**config.mk**
```make
export PLATFORM = asap7
export DESIGN_NAME = sn_r_packetizer
export DESIGN_NICKNAME = d
export VERILOG_FILES = /design/src/rtl/sn_pkg.sv /design/src/rtl/sn_sync_fifo.sv /design/src/rtl/sn_r_packetizer.sv
export SDC_FILE = /design/constraint.sdc
export NUM_CORES = 1
export LEC_CHECK = 0
export BUFFER_PORTS_ARGS = -buffer_cell BUFx2_ASAP7_75t_R
export CAP_MARGIN = 25
export CORE_ASPECT_RATIO = 1.25
export CORE_MARGIN = 1.5
export CORE_UTILIZATION = 35
export CORNER = WC
export CTS_CLUSTER_SIZE = 14
export DETAILED_ROUTE_END_ITERATION = 12
export MAX_ROUTING_LAYER = M5
export PLACE_DENSITY = 0.6
export SETUP_SLACK_MARGIN = 15.0
export SYNTH_ARGS = -nofsm -noshare
export SYNTH_HDL_FRONTEND = slang
export SYNTH_SLANG_ARGS = --single-unit
```
**constraint.sdc**
```tcl
# times in ps, capacitances in fF
create_clock -name clk -period 720 [get_ports clk]
set_input_delay 36 -clock clk [delete_from_list [all_inputs] [get_ports clk]]
set_output_delay 36 -clock clk [all_outputs]
set_load 2 [all_outputs]
```
**src/rtl/sn_pkg.sv**
```systemverilog
// Shared widths, payload bit offsets and record types for the R-channel packetizer.
package sn_pkg;

  localparam int ID_W    = 11;
  localparam int DATA_W  = 64;
  localparam int RESP_W  = 2;
  localparam int USER_W  = 4;
  localparam int LEN_W   = 8;
  localparam int SRCID_W = 2;
  localparam int FLIT_W  = 82;

  localparam int LAST_OFF = 0;
  localparam int USER_OFF = 1;
  localparam int RESP_OFF = 5;
  localparam int DATA_OFF = 7;
  localparam int ID_OFF   = 71;

  typedef struct packed {
    logic [LEN_W-1:0]   len;
    logic [SRCID_W-1:0] srcid;
  } trk_entry_t;

  typedef struct packed {
    logic               head;
    logic               tail;
    logic [SRCID_W-1:0] tgtid;
    logic [FLIT_W-1:0]  payload;
  } flit_entry_t;

  function automatic logic [FLIT_W-1:0] pack_beat(
    input logic [ID_W-1:0]   id,
    input logic [DATA_W-1:0] data,
    input logic [RESP_W-1:0] resp,
    input logic [USER_W-1:0] user,
    input logic              last
  );
    logic [FLIT_W-1:0] f;
    f = '0;
    f[ID_OFF +: ID_W]     = id;
    f[DATA_OFF +: DATA_W] = data;
    f[RESP_OFF +: RESP_W] = resp;
    f[USER_OFF +: USER_W] = user;
    f[LAST_OFF]           = last;
    return f;
  endfunction

endpackage

```
**src/rtl/sn_sync_fifo.sv**
```systemverilog
// Single-clock FIFO with power-of-2 depth; a push into a full FIFO is taken
// only when a pop happens in the same cycle.
module sn_sync_fifo #(
  parameter int WIDTH = 8,
  parameter int DEPTH = 2
) (
  input  logic             clk,
  input  logic             rst,
  input  logic             i_push,
  input  logic             i_pop,
  input  logic [WIDTH-1:0] i_din,
  output logic [WIDTH-1:0] o_dout,
  output logic             o_full,
  output logic             o_empty
);

  localparam int AW = $clog2(DEPTH);
  localparam logic [AW:0] FULL_CNT = DEPTH[AW:0];

  logic [WIDTH-1:0] r_mem [DEPTH];
  logic [AW-1:0]    r_wrPtr;
  logic [AW-1:0]    r_rdPtr;
  logic [AW:0]      r_count;
  logic             w_doPush;
  logic             w_doPop;

  assign o_empty  = (r_count == '0);
  assign o_full   = (r_count == FULL_CNT);
  assign w_doPop  = i_pop && !o_empty;
  assign w_doPush = i_push && (!o_full || w_doPop);
  assign o_dout   = r_mem[r_rdPtr];

  always_ff @(posedge clk) begin
    if (w_doPush) begin
      r_mem[r_wrPtr] <= i_din;
    end
  end

  always_ff @(posedge clk or posedge rst) begin
    if (rst) begin
      r_wrPtr <= '0;
      r_rdPtr <= '0;
      r_count <= '0;
    end else begin
      if (w_doPush) begin
        r_wrPtr <= r_wrPtr + 1'b1;
      end
      if (w_doPop) begin
        r_rdPtr <= r_rdPtr + 1'b1;
      end
      case ({w_doPush, w_doPop})
        2'b10:   r_count <= r_count + 1'b1;
        2'b01:   r_count <= r_count - 1'b1;
        default: r_count <= r_count;
      endcase
    end
  end

endmodule

```
**src/rtl/sn_r_packetizer.sv**
```systemverilog
// AXI R-channel to NoC flit packetizer with an in-order burst tracker.
// Optional burst-length checking is enabled by defining SN_R_BEAT_CHECK_EN.
module sn_r_packetizer
  import sn_pkg::*;
#(
  parameter int TRK_DEPTH = 4,
  parameter int OUT_DEPTH = 2
) (
  input  logic               clk,
  input  logic               rst,
  output logic               ar_ready,
  input  logic               ar_push,
  input  logic [LEN_W-1:0]   ar_len,
  input  logic [SRCID_W-1:0] ar_srcid,
  input  logic               RVALID,
  output logic               RREADY,
  input  logic [ID_W-1:0]    RID,
  input  logic [DATA_W-1:0]  RDATA,
  input  logic [RESP_W-1:0]  RRESP,
  input  logic               RLAST,
  input  logic [USER_W-1:0]  RUSER,
  input  logic               r_ready,
  output logic               r_valid,
  output logic               r_head,
  output logic               r_tail,
  output logic [FLIT_W-1:0]  r_payload,
  output logic [SRCID_W-1:0] r_tgtid,
  output logic               len_err
);

  trk_entry_t  w_trkDin;
  trk_entry_t  w_trkHead;
  logic        w_trkFull;
  logic        w_trkEmpty;
  logic        w_trkPush;
  logic        w_trkPop;
  flit_entry_t w_outDin;
  flit_entry_t w_outHead;
  logic        w_outFull;
  logic        w_outEmpty;
  logic        w_outPop;
  logic        w_accept;
  logic        r_headArm;
  logic [LEN_W-1:0] r_beatCnt;

  assign ar_ready  = !w_trkFull;
  assign w_trkPush = ar_push && ar_ready;
  assign w_trkDin  = '{len: ar_len, srcid: ar_srcid};

  assign RREADY   = !w_trkEmpty && !w_outFull;
  assign w_accept = RVALID && RREADY;
  assign w_trkPop = w_accept && RLAST;

  sn_sync_fifo #(
    .WIDTH($bits(trk_entry_t)),
    .DEPTH(TRK_DEPTH)
  ) u_tracker (
    .clk    (clk),
    .rst    (rst),
    .i_push (w_trkPush),
    .i_pop  (w_trkPop),
    .i_din  (w_trkDin),
    .o_dout (w_trkHead),
    .o_full (w_trkFull),
    .o_empty(w_trkEmpty)
  );

  assign w_outDin = '{head:    r_headArm,
                      tail:    RLAST,
                      tgtid:   w_trkHead.srcid,
                      payload: pack_beat(RID, RDATA, RRESP, RUSER, RLAST)};
  assign w_outPop = r_ready && !w_outEmpty;

  sn_sync_fifo #(
    .WIDTH($bits(flit_entry_t)),
    .DEPTH(OUT_DEPTH)
  ) u_outbuf (
    .clk    (clk),
    .rst    (rst),
    .i_push (w_accept),
    .i_pop  (w_outPop),
    .i_din  (w_outDin),
    .o_dout (w_outHead),
    .o_full (w_outFull),
    .o_empty(w_outEmpty)
  );

  // Buffer storage is not reset, so flit fields are forced to zero whenever nothing is presented.
  assign r_valid   = !w_outEmpty;
  assign r_head    = r_valid && w_outHead.head;
  assign r_tail    = r_valid && w_outHead.tail;
  assign r_payload = r_valid ? w_outHead.payload : '0;
  assign r_tgtid   = r_valid ? w_outHead.tgtid : '0;

  always_ff @(posedge clk or posedge rst) begin
    if (rst) begin
      r_headArm <= 1'b1;
      r_beatCnt <= '0;
    end else if (w_accept) begin
      r_headArm <= RLAST;
      r_beatCnt <= RLAST ? '0 : r_beatCnt + 1'b1;
    end
  end

`ifdef SN_R_BEAT_CHECK_EN
  logic r_lenErr;
  logic w_lenBad;

  // r_beatCnt counts beats before the current one, so beat number len+1 sees r_beatCnt == len.
  assign w_lenBad = w_accept && (RLAST ? (r_beatCnt != w_trkHead.len)
                                       : (r_beatCnt == w_trkHead.len));

  always_ff @(posedge clk or posedge rst) begin
    if (rst) begin
      r_lenErr <= 1'b0;
    end else if (w_lenBad) begin
      r_lenErr <= 1'b1;
    end
  end

  assign len_err = r_lenErr;
`else
  logic w_unusedLen;
  assign w_unusedLen = ^{r_beatCnt, w_trkHead.len};
  assign len_err     = 1'b0;
`endif

endmodule
```
==> results by group, run 1 <==
Status
  • Outcome: completed

Detailed routing
  • Number of iterations in the first detailed-routing pass: 4
  • Number of vias after detailed routing: 8756
  • Average wire length per cell after detail routing: 1.726 microns
  • Total wire length: 2504 microns
  • Count of nets left with antenna violations after detail routing: 0
  • DRC: 0
  • Count of routing violations after the opening detailed-route iteration: 191
  • DR vias/cell: 6.034

Synthesis
  • Main area contributors after synthesis: DFFHQNx1 (39%), NAND2x1 (12%), OA211x2 (8.1%)
  • Commonest cells in the netlist: NAND2x1 (180), DFFHQNx1 (178), BUFx2 (121), INVx1 (98)
  • Dominant cell by count in the synthesized netlist: NAND2x1
  • Combined area of all synthesized cells: 131.4 sq um
  • Share of the yosys chip area belonging to registers: 0.4296
  • Async set-reset flop share out of synthesis: 0.06316
  • Number of register bits inferred by synthesis: 190
  • Area fraction of the dominant cell type after synthesis: 0.3950
  • Yosys warnings: 1
  • Ys flop type: DFFHQNx1
  • Post-Synthesis Mean Instance Area: 0.1272 sq um
  • Cell type contributing the most total cell area after synthesis: DFFHQNx1
  • Mapped Cells: 1033
  • Library cells used by synthesis: 27

Critical path
  • WP data required: 684 ps
  • Startpoint kind of the worst setup timing path: flip-flop
  • Highest fanout seen on the critical path: 44
  • Worst setup path category: flip-flop to output pin
  • Endpoint class of the critical path: output pin
  • Data arrival time of the worst path: 528 ps

CTS
  • Source-to-sink clock delay at the later pin of the worst-skew pair: 117 ps
  • H-tree lvl count: 4
  • Total clock buffers created by CTS: 17
  • Post-CTS clock slew at the launch and capture registers of the worst setup and hold paths: 21 ps
  • Quantity of gates resized following cts: 0
  • Number of buffers on the longest clock path: 2
  • Clock tree from TritonCTS: done
  • Library cell used as clock root buffer: BUFx8
  • TritonCTS sink count: 190

Finish
  • Antenna Diode Count: 0
  • Fraction of layout instances using a drive strength above 1: 0.4772
  • Layout fillers: 1860
  • P&R area growth vs syn: 19.89%
  • Layout Nets: 1377

Place
  • Worst-case setup slack after placement: 158.5 ps
  • IO buf count: 177
  • Routability congestion estimate: 0.5550
  • DP Wirelength: 1683 microns

Global route
  • M4 Track Usage GR: 0.02052
  • Total Routing Usage GR: 0.07935
  • Global Route M3 Usage: 0.1153
  • M2 routing resource usage after global routing: 0.1374
  • Wire length of the first global-routing pass: 3993 microns
  • Largest net degree at the start of global routing: 83
  • Overflow after GRT: 0
  • Via count of the first global-routing pass: 8349
  • Top Usage Layer GRT: M2

Timing
  • Headroom to the max-slew limit: 0.2231
  • Final count of hold timing violations: 0
  • Share of the cycle needed by the critical path after routing: 0.7833
  • Final Critical Period: 564.0 ps
  • Crit path setup slack, layout: 156.0 ps
  • Setup repair after global routing missed its margin: false
  • Timing-limited maximum frequency: 1773 MHz
  • Post-route setup TNS: 0 ps
  • Worst Max-Slew Pin Slew: 248.6 ps
  • Clock skew after layout: 9.735 ps
  • Count of final setup violators: 0
  • Number of pins with negative max-slew slack in the final report: 0

Die
  • Die Span Y: 24.66 microns
  • Horizontal extent of the die: 20.33 microns
  • CORE AREA: 368.6 sq um
  • Floorplan die area: 501.4 sq um
  • Number of cell rows: 79
  • Effective utilization at floorplan: 0.3565
  • I/O pins: 187

Pwr
  • Maximum vdd ir drop: 2.643 mV
  • Areal power density over the cells: 10220 nW/um^2
  • Leakage power figure: 1722 nW

Flow run
  • Count of max-cap constraint violations: 0

Worst hold path
  • Worst min-delay path class: input pin to flip-flop
layout by cell type (no fill, tap or decap), drive strengths merged, types with 2 or more instances in the layout:
master	Yosys	final
AND2	8	8
AND3	3	3
AND4	2	2
AO21	94	94
BUF	158	398
CKINVDC	0	2
DFFASRHQN	12	12
DFFHQN	178	178
INV	98	105
NAND2	180	180
NOR2	91	91
OA21	91	91
OA211	91	91
OAI21	6	6
OR2	5	5
TIEHI	1	12
XNOR2	8	8
per-stage QoR:
stage / utilization / area, sq um / std cells / power [mW] / hold WS, ps
after floorplan: - / 131.9 / 1044 / 1.314 / 44.18
after global placement: 0.3722 / 137.2 / 1244 / 1.356 / 76.50
after CTS: 0.4271 / 157.4 / 1449 / 1.626 / 1.071
after global routing: 0.4275 / 157.6 / 1451 / 1.681 / 0.9635
after detailed placement: 0.3722 / 137.2 / 1244 / 1.359 / 76.76
final: 0.4275 / 157.6 / 1451 / 1.611 / 6.841
sequential cells by signal (all words and copies together) (netlist names):
register and flops:
u_tracker.r_count 3, u_tracker.r_mem 8, u_outbuf.r_count 2, u_tracker.r_wrPtr 2
u_outbuf.r_mem 170, u_outbuf.r_wrPtr 1, u_tracker.r_rdPtr 2, r_headArm 1
u_outbuf.r_rdPtr 1
worst paths after layout:
check	slack, ps	endpoint	depth (start not counted)	startpoint
max	156	r_payload[50]	4	u_outbuf.r_count[1]
min	7	u_outbuf.r_mem[0][38]	4	RDATA[31]
max reg2reg	161	u_outbuf.r_mem[1][60]	5	u_outbuf.r_count[1]
min reg2reg	97	u_outbuf.r_mem[1][14]	2	u_outbuf.r_mem[1][14]
max in group asynchronous	608	r_headArm	4	rst
min in group asynchronous	18	u_tracker.r_rdPtr[1]	4	rst
power breakdown:
part | internal (mW) | switching [mW] | leakage [nW]
sequential | 0.482 | 0.0951 | 588
clock | 0.151 | 0.103 | 150
combinational | 0.419 | 0.359 | 984
total | 1.05 | 0.557 | 1720
metal layers:
metal	share of wire	routed length [microns]
M2	0.43	1069
M3	0.46	1145
M4	0.065	162
M5	0.051	127
M7	0	0
M6	0	0
logic make-up after synthesis:
kind of cell / after synthesis / share of synthesized area
buffers and inverters: 256 / 0.1417
AND/OR/NAND/NOR: 292 / 0.1953
flip-flops: 190 / 0.4296
XOR/XNOR: 8 / 0.009764
AO/OA/AOI/OAI: 285 / 0.2230
other: 2 / 0.0006657
cell type report:
| cell class | count | area (sq um) | area share |
|---|---|---|---|
| Clock buffer | 23 | 6.313 | 0.04007 |
| Clock inverter | 9 | 1.283 | 0.008144 |
| Inverter | 98 | 4.287 | 0.02721 |
| Multi-Input combinational cell | 585 | 56.25 | 0.3570 |
| Sequential cell | 190 | 56.45 | 0.3583 |
| Tap cell | 158 | 4.607 | 0.02924 |
| Tie cell | 13 | 0.5686 | 0.003609 |
| Timing Repair Buffer | 375 | 27.79 | 0.1764 |
worst max-delay path, cell delays in order, from the launching register on:
cell         delay (ps)
DFFASRHQNx1         124
NAND2x1              41
BUFx2               112
OA211x2              75
BUFx2                35
timing repair:
action | in CTS | in global routing
hold buffers | 173 | 2
setup buffers | 0 | 0
hold endpoints to repair | 189 | 2
(Power assumes the default switching activity.)
==> run 2: changes to the inputs <==
==> constraint.sdc (replaced) <==
# times in ps, capacitances in fF
create_clock -name clk -period 550 [get_ports clk]
set_input_delay 27.5 -clock clk [delete_from_list [all_inputs] [get_ports clk]]
set_output_delay 27.5 -clock clk [all_outputs]
set_load 2 [all_outputs]
==> results by group, run 2 (synthesis results as in run 1) <==
Global route
  • Wire length of the first global-routing pass: 4081 microns
  • Top Usage Layer GRT: M2
  • Total Routing Usage GR: 0.08035
  • M2 routing resource usage after global routing: 0.1382
  • Via count of the first global-routing pass: 8693
  • Largest net degree at the start of global routing: 88
  • Overflow after GRT: 0
  • M4 Track Usage GR: 0.02083
  • Global Route M3 Usage: 0.1181

CTS
  • Library cell used as clock root buffer: BUFx8
  • Number of buffers on the longest clock path: 2
  • H-tree lvl count: 4
  • Clock tree from TritonCTS: done
  • TritonCTS sink count: 190
  • Post-CTS clock slew at the launch and capture registers of the worst setup and hold paths: 22 ps
  • Total clock buffers created by CTS: 17
  • Source-to-sink clock delay at the later pin of the worst-skew pair: 116 ps
  • Post CTS Setup Buffer Count: 0

Detailed routing
  • Total wire length: 2584 microns
  • Average wire length per cell after detail routing: 1.623 microns
  • Count of nets left with antenna violations after detail routing: 0
  • DR vias/cell: 5.896
  • DRC: 0
  • Number of vias after detailed routing: 9387
  • Count of routing violations after the opening detailed-route iteration: 160
  • Number of iterations in the first detailed-routing pass: 4

Die
  • CORE AREA: 368.6 sq um
  • Number of cell rows: 79
  • Effective utilization at floorplan: 0.3565
  • Floorplan die area: 501.4 sq um
  • Horizontal extent of the die: 20.33 microns
  • Die Span Y: 24.66 microns
  • I/O pins: 187

Timing
  • Final count of hold timing violations: 0
  • Clock skew after layout: 9.677 ps
  • Post-route setup TNS: 0 ps
  • Worst Max-Slew Pin Slew: 183.7 ps
  • WHS: 4.513 ps
  • Final Critical Period: 511.9 ps
  • Count of final setup violators: 0
  • Timing-limited maximum frequency: 1953 MHz
  • Number of pins with negative max-slew slack in the final report: 0
  • Share of the cycle needed by the critical path after routing: 0.9308
  • Crit path setup slack, layout: 38.08 ps
  • Setup repair after global routing missed its margin: false
  • Headroom to the max-slew limit: 0.4259

Critical path
  • Startpoint kind of the worst setup timing path: flip-flop
  • Critical path, cell by cell: NAND3x1 > OA211x2 > AND2x2 > BUFx6f > NOR2x1 > AO21x1 > BUFx2
  • Highest fanout seen on the critical path: 52
  • WP data required: 655 ps
  • Worst setup path category: flip-flop to flip-flop
  • Endpoint class of the critical path: flip-flop
  • Data arrival time of the worst path: 617 ps
  • Slowest cell delay on critical path: 129 ps
  • Cell with the largest stage delay on the worst path: DFFASRHQNx1
  • Internal reg-to-reg setup slack: 38 ps

Pwr
  • Maximum vdd ir drop: 3.489 mV
  • Areal power density over the cells: 13120 nW/um^2
  • Leakage power figure: 1877 nW
  • Post-route total power: 2.209 mW

Finish
  • Layout fillers: 1848
  • Cell Count, Final, Fillers Out: 1592
  • Post-route core utilization: 0.4568
  • Layout Nets: 1518
  • P&R area growth vs syn: 28.14%
  • Largest registers: u_outbuf.r_mem (170), u_tracker.r_mem (8), u_tracker.r_count (3)
  • Commonest non-fill, non-tap cell in the layout: BUFx2
  • Fraction of layout instances using a drive strength above 1: 0.5286
  • Register with the most flip-flops: u_outbuf.r_mem
  • Final Instance Area: 168.4 sq um
  • Largest register FFs: 170
  • Antenna Diode Count: 0
  • Commonest non-fill, non-tap cells in the layout: BUFx2 (503), NAND2x1 (180), DFFHQNx1 (178), INVx1 (98)

Worst hold path
  • Worst min-delay path class: input pin to flip-flop

Status
  • Outcome: completed

Place
  • Cell area after placement: 138.1 sq um
  • DP Wirelength: 1692 microns
  • IO buf count: 177
  • Worst-case setup slack after placement: 75.84 ps
  • Cell count after placement: 1254
  • Routability congestion estimate: 0.5592

Flow run
  • Count of max-cap constraint violations: 0
[run 2: cell count changes in the layout (fill, tap and decap cells not counted), sizes merged]
cell,delta
CKINVDC,+1
INV,-1
BUF,+141
[run 2: worst max-delay path: cells and delay by family, from the launching register on]
kind | cells | cell delay (ps)
flip-flops | 1 | 129
AND/OR/NAND/NOR | 3 | 139
buffers and inverters | 2 | 100
AO/OA/AOI/OAI | 2 | 98
[run 2: layer usage]
metal  share of wire  vias up  routed length, microns
M7                 0        -                       0
M6                 0        0                       0
M5             0.051        0                     131
M4             0.073      122                     189
M3              0.47      331                    1209
M2              0.41     4928                    1053
M1                 -     4006                       -
[run 2: area by class of cell]
cell class	instances	area, sq um	area share
Multi-Input combinational cell	585	56.25	0.3341
Timing Repair Buffer	516	38.36	0.2278
Tie cell	13	0.5686	0.003377
Inverter	98	4.287	0.02546
Sequential cell	190	56.45	0.3353
Clock inverter	9	1.443	0.008572
Clock buffer	23	6.415	0.03810
Tap cell	158	4.607	0.02736
[run 2: timing repair]
action	CTS	global route
endpoints found under the hold margin	191	62
endpoints found under the setup margin	8	5
resized for setup	1	2
gates cloned	0	0
hold buffers	258	48
[run 2: worst paths after layout]
kind / to / startpoint / cells past startpoint
worst min-delay path: u_outbuf.r_mem[1][55] / RDATA[48] / 4
worst max register to register: u_outbuf.r_mem[0][24] / u_tracker.r_count[2] / 7
max in group asynchronous: r_headArm / rst / 4
worst min register to register: u_outbuf.r_mem[1][24] / u_outbuf.r_mem[1][24] / 2
min in group asynchronous: u_tracker.r_wrPtr[1] / rst / 4
worst max-delay path: u_outbuf.r_mem[0][24] / u_tracker.r_count[2] / 7
[run 2: report_power, final]
part,internal (mW),switching [mW]
clock,0.201,0.133
sequential,0.631,0.124
combinational,0.623,0.496
total,1.45,0.753
==> run 3: changes to the inputs <==
--- a/config.mk
+++ b/config.mk
@@ -14,8 +14,11 @@
 export CTS_CLUSTER_SIZE = 14
 export DETAILED_ROUTE_END_ITERATION = 12
 export MAX_ROUTING_LAYER = M5
-export PLACE_DENSITY = 0.6
+export PLACE_DENSITY_LB_ADDON = 0.25
 export SETUP_SLACK_MARGIN = 15.0
+export SLEW_MARGIN = 40
 export SYNTH_ARGS = -nofsm -noshare
 export SYNTH_HDL_FRONTEND = slang
+export SYNTH_HIERARCHICAL = 1
+export SYNTH_MINIMUM_KEEP_SIZE = 0
 export SYNTH_SLANG_ARGS = --single-unit
==> results by group, run 3 <==
CTS
  • Number of buffers on the longest clock path: 2
  • Library cell used as clock root buffer: BUFx8
  • Source-to-sink clock delay at the later pin of the worst-skew pair: 125 ps
  • Post-CTS clock slew at the launch and capture registers of the worst setup and hold paths: 21 ps
  • Clock tree from TritonCTS: done
  • H-tree lvl count: 4
  • Total clock buffers created by CTS: 17
  • TritonCTS sink count: 192
  • Quantity of gates resized following cts: 0

Critical path
  • Worst R2R Start: u_outbuf/r_count[1]
  • Internal reg-to-reg setup slack: 47 ps
  • Highest fanout seen on the critical path: 37
  • Critical path, cell by cell: BUFx8 > BUFx16f > NAND2x1 > OA21x2 > AND2x2 > BUFx2
  • Number of cells on the worst reg-to-reg path: 10
  • Endpoint class of the critical path: output pin
  • Critical path startpoint: u_outbuf/r_rdPtr
  • WP data required: 523 ps
  • Startpoint kind of the worst setup timing path: flip-flop
  • FF-to-FF End: u_outbuf/r_mem[1][45]
  • Worst setup path category: flip-flop to output pin
  • Slowest cell delay on critical path: 101 ps
  • Data arrival time of the worst path: 483 ps
  • Cell with the largest stage delay on the worst path: DFFASRHQNx1

Detailed routing
  • Average wire length per cell after detail routing: 1.804 microns
  • Count of routing violations after the opening detailed-route iteration: 192
  • Number of vias after detailed routing: 10010
  • Number of iterations in the first detailed-routing pass: 3
  • DRC: 0
  • Total wire length: 2996 microns
  • DR vias/cell: 6.026
  • Count of nets left with antenna violations after detail routing: 0

Global route
  • Wire length of the first global-routing pass: 4750 microns
  • Via count of the first global-routing pass: 9614
  • Total Routing Usage GR: 0.09196
  • Largest net degree at the start of global routing: 94
  • Overflow after GRT: 0

Timing
  • Timing-limited maximum frequency: 1958 MHz
  • Setup repair after global routing missed its margin: false
  • Final Critical Period: 510.7 ps
  • Number of pins with negative max-slew slack in the final report: 0
  • Headroom to the max-slew limit: 0.5603
  • Clock skew after layout: 20.06 ps
  • Post-route setup TNS: 0 ps
  • Worst Max-Slew Pin Slew: 140.7 ps
  • Count of final setup violators: 0
  • Share of the cycle needed by the critical path after routing: 0.9285
  • Final count of hold timing violations: 0

Pwr
  • Internal: 1.531 mW
  • Maximum vdd ir drop: 3.542 mV
  • Sequential share of power: 0.311
  • Leakage power figure: 2118 nW
  • Fraction of power spent switching nets: 0.3348
  • Switch Pwr: 0.7718 mW
  • Proportion of power drawn by the clock network: 0.157
  • Areal power density over the cells: 12950 nW/um^2
  • Combinational Power Share: 0.532

Status
  • Outcome: completed

Finish
  • P&R area growth vs syn: 30.54%
  • Register with the most flip-flops: u_outbuf/r_mem
  • Largest register FFs: 172
  • Commonest non-fill, non-tap cells in the layout: BUFx2 (434), NAND2x1 (185), OA21x2 (180), DFFHQNx1 (180), INVx1 (108)
  • Layout Nets: 1583
  • Fraction of layout instances using a drive strength above 1: 0.5497
  • Largest registers: u_outbuf/r_mem (172), u_tracker/r_mem (8), u_tracker/r_count (3)
  • Final Instance Area: 178.0 sq um
  • Antenna Diode Count: 0
  • Commonest non-fill, non-tap cell in the layout: BUFx2

Worst hold path
  • Hold path depth: 4
  • Worst-case hold path end point: u_outbuf/r_count[0]
  • Worst min-delay path class: input pin to flip-flop
  • Startpoint of the lowest-slack hold path: r_ready

Flow run
  • Count of max-cap constraint violations: 0

Die
  • I/O pins: 187
  • Floorplan die area: 517.7 sq um
  • Effective utilization at floorplan: 0.3542
  • Die Span Y: 25.07 microns
  • Horizontal extent of the die: 20.65 microns
  • Number of cell rows: 81
  • CORE AREA: 385.0 sq um

Place
  • IO buf count: 177
  • Cell area after placement: 149.1 sq um
  • DP Wirelength: 1892 microns
  • Routability congestion estimate: 0.5700

Synthesis
  • Post-Synthesis Mean Instance Area: 0.1245 sq um
  • Yosys warnings: 34
  • Mapped Cells: 1095
  • Combined area of all synthesized cells: 136.4 sq um
## run 3: cell types whose count changed in the layout (fill, tap and decap cells not counted), sizes merged, moves of 4 or more
cell / before / now
AND3: 3 / 97
OA21: 91 / 180
NOR2: 91 / 3
AND2: 8 / 95
OA211: 91 / 4
BUF: 539 / 484
INV: 104 / 117
NAND2: 180 / 188
AO21: 94 / 98
OR3: 1 / 5
## run 3: critical path: cells and delay by family, from the launching register on
family          cells  cell delay, ps
simple gates        2              61
buf+inv             3             144
flops               1             101
compound gates      1              35
## run 3: layout make-up
type	count	area (sq um)
repair buffers	462	37.24
clock inverters	10	1.633
clock buffers	22	6.853
tie cells	13	0.5686
well taps	162	4.724
multi-input cells	690	65.09
fillers	1966	207.0
flip-flops and latches	192	57.04
inverters	110	4.855
## run 3: power groups by stage
| stage | sequential (mW) | clock [mW] | combinational [mW] |
|---|---|---|---|
| 6_report | 0.717 | 0.362 | 1.23 |
| 5_1_grt | 0.726 | 0.378 | 1.29 |
| 4_1_cts | 0.717 | 0.367 | 1.21 |
| 3_5_place_dp | 0.728 | 0 | 1.18 |
| 3_3_place_gp | 0.728 | 0 | 1.16 |
| 2_1_floorplan | 0.719 | 0 | 0.982 |
## run 3: repair_timing
action                     4_1_cts  5_1_grt
hold endpoints to repair       187       14
setup buffers                    0        3
setup endpoints to repair        0       55
hold buffers                   234       14
## run 3: metal layers
| metal | track usage | routed length (microns) |
|---|---|---|
| M6 | - | 0 |
| M4 | 0.02222 | 193 |
| M3 | 0.1369 | 1374 |
| M2 | 0.1634 | 1319 |
| M5 | 0.02247 | 109 |
| M7 | - | 0 |
## run 3: how the worst max path moves through the flow
stage                     slack (ps)               endpoint  cells after the start
after global routing              15          r_payload[47]                      6
after detailed placement          32  u_outbuf/r_mem[0][24]                      9
after CTS                         18  u_outbuf/r_mem[0][21]                      9
after floorplan                   30   u_outbuf/r_mem[0][0]                     12
after global placement            32  u_outbuf/r_mem[0][24]                      9
final                             39          r_payload[78]                      6
## run 3: stage by stage
| step | cells | hold slack (ps) | power, mW | util | worst slack (ps) |
|---|---|---|---|---|---|
| after floorplan | 1104 | -2.553 | 1.701 | - | 30.24 |
| after global placement | 1367 | 32.32 | 1.885 | 0.3838 | 31.89 |
| after detailed placement | 1371 | 32.52 | 1.908 | 0.3872 | 31.87 |
| after CTS | 1637 | 0.001804 | 2.297 | 0.4535 | 17.94 |
| after global routing | 1661 | 0.002942 | 2.398 | 0.4623 | 15.09 |
| final | 1661 | 2.267 | 2.305 | 0.4623 | 39.31 |
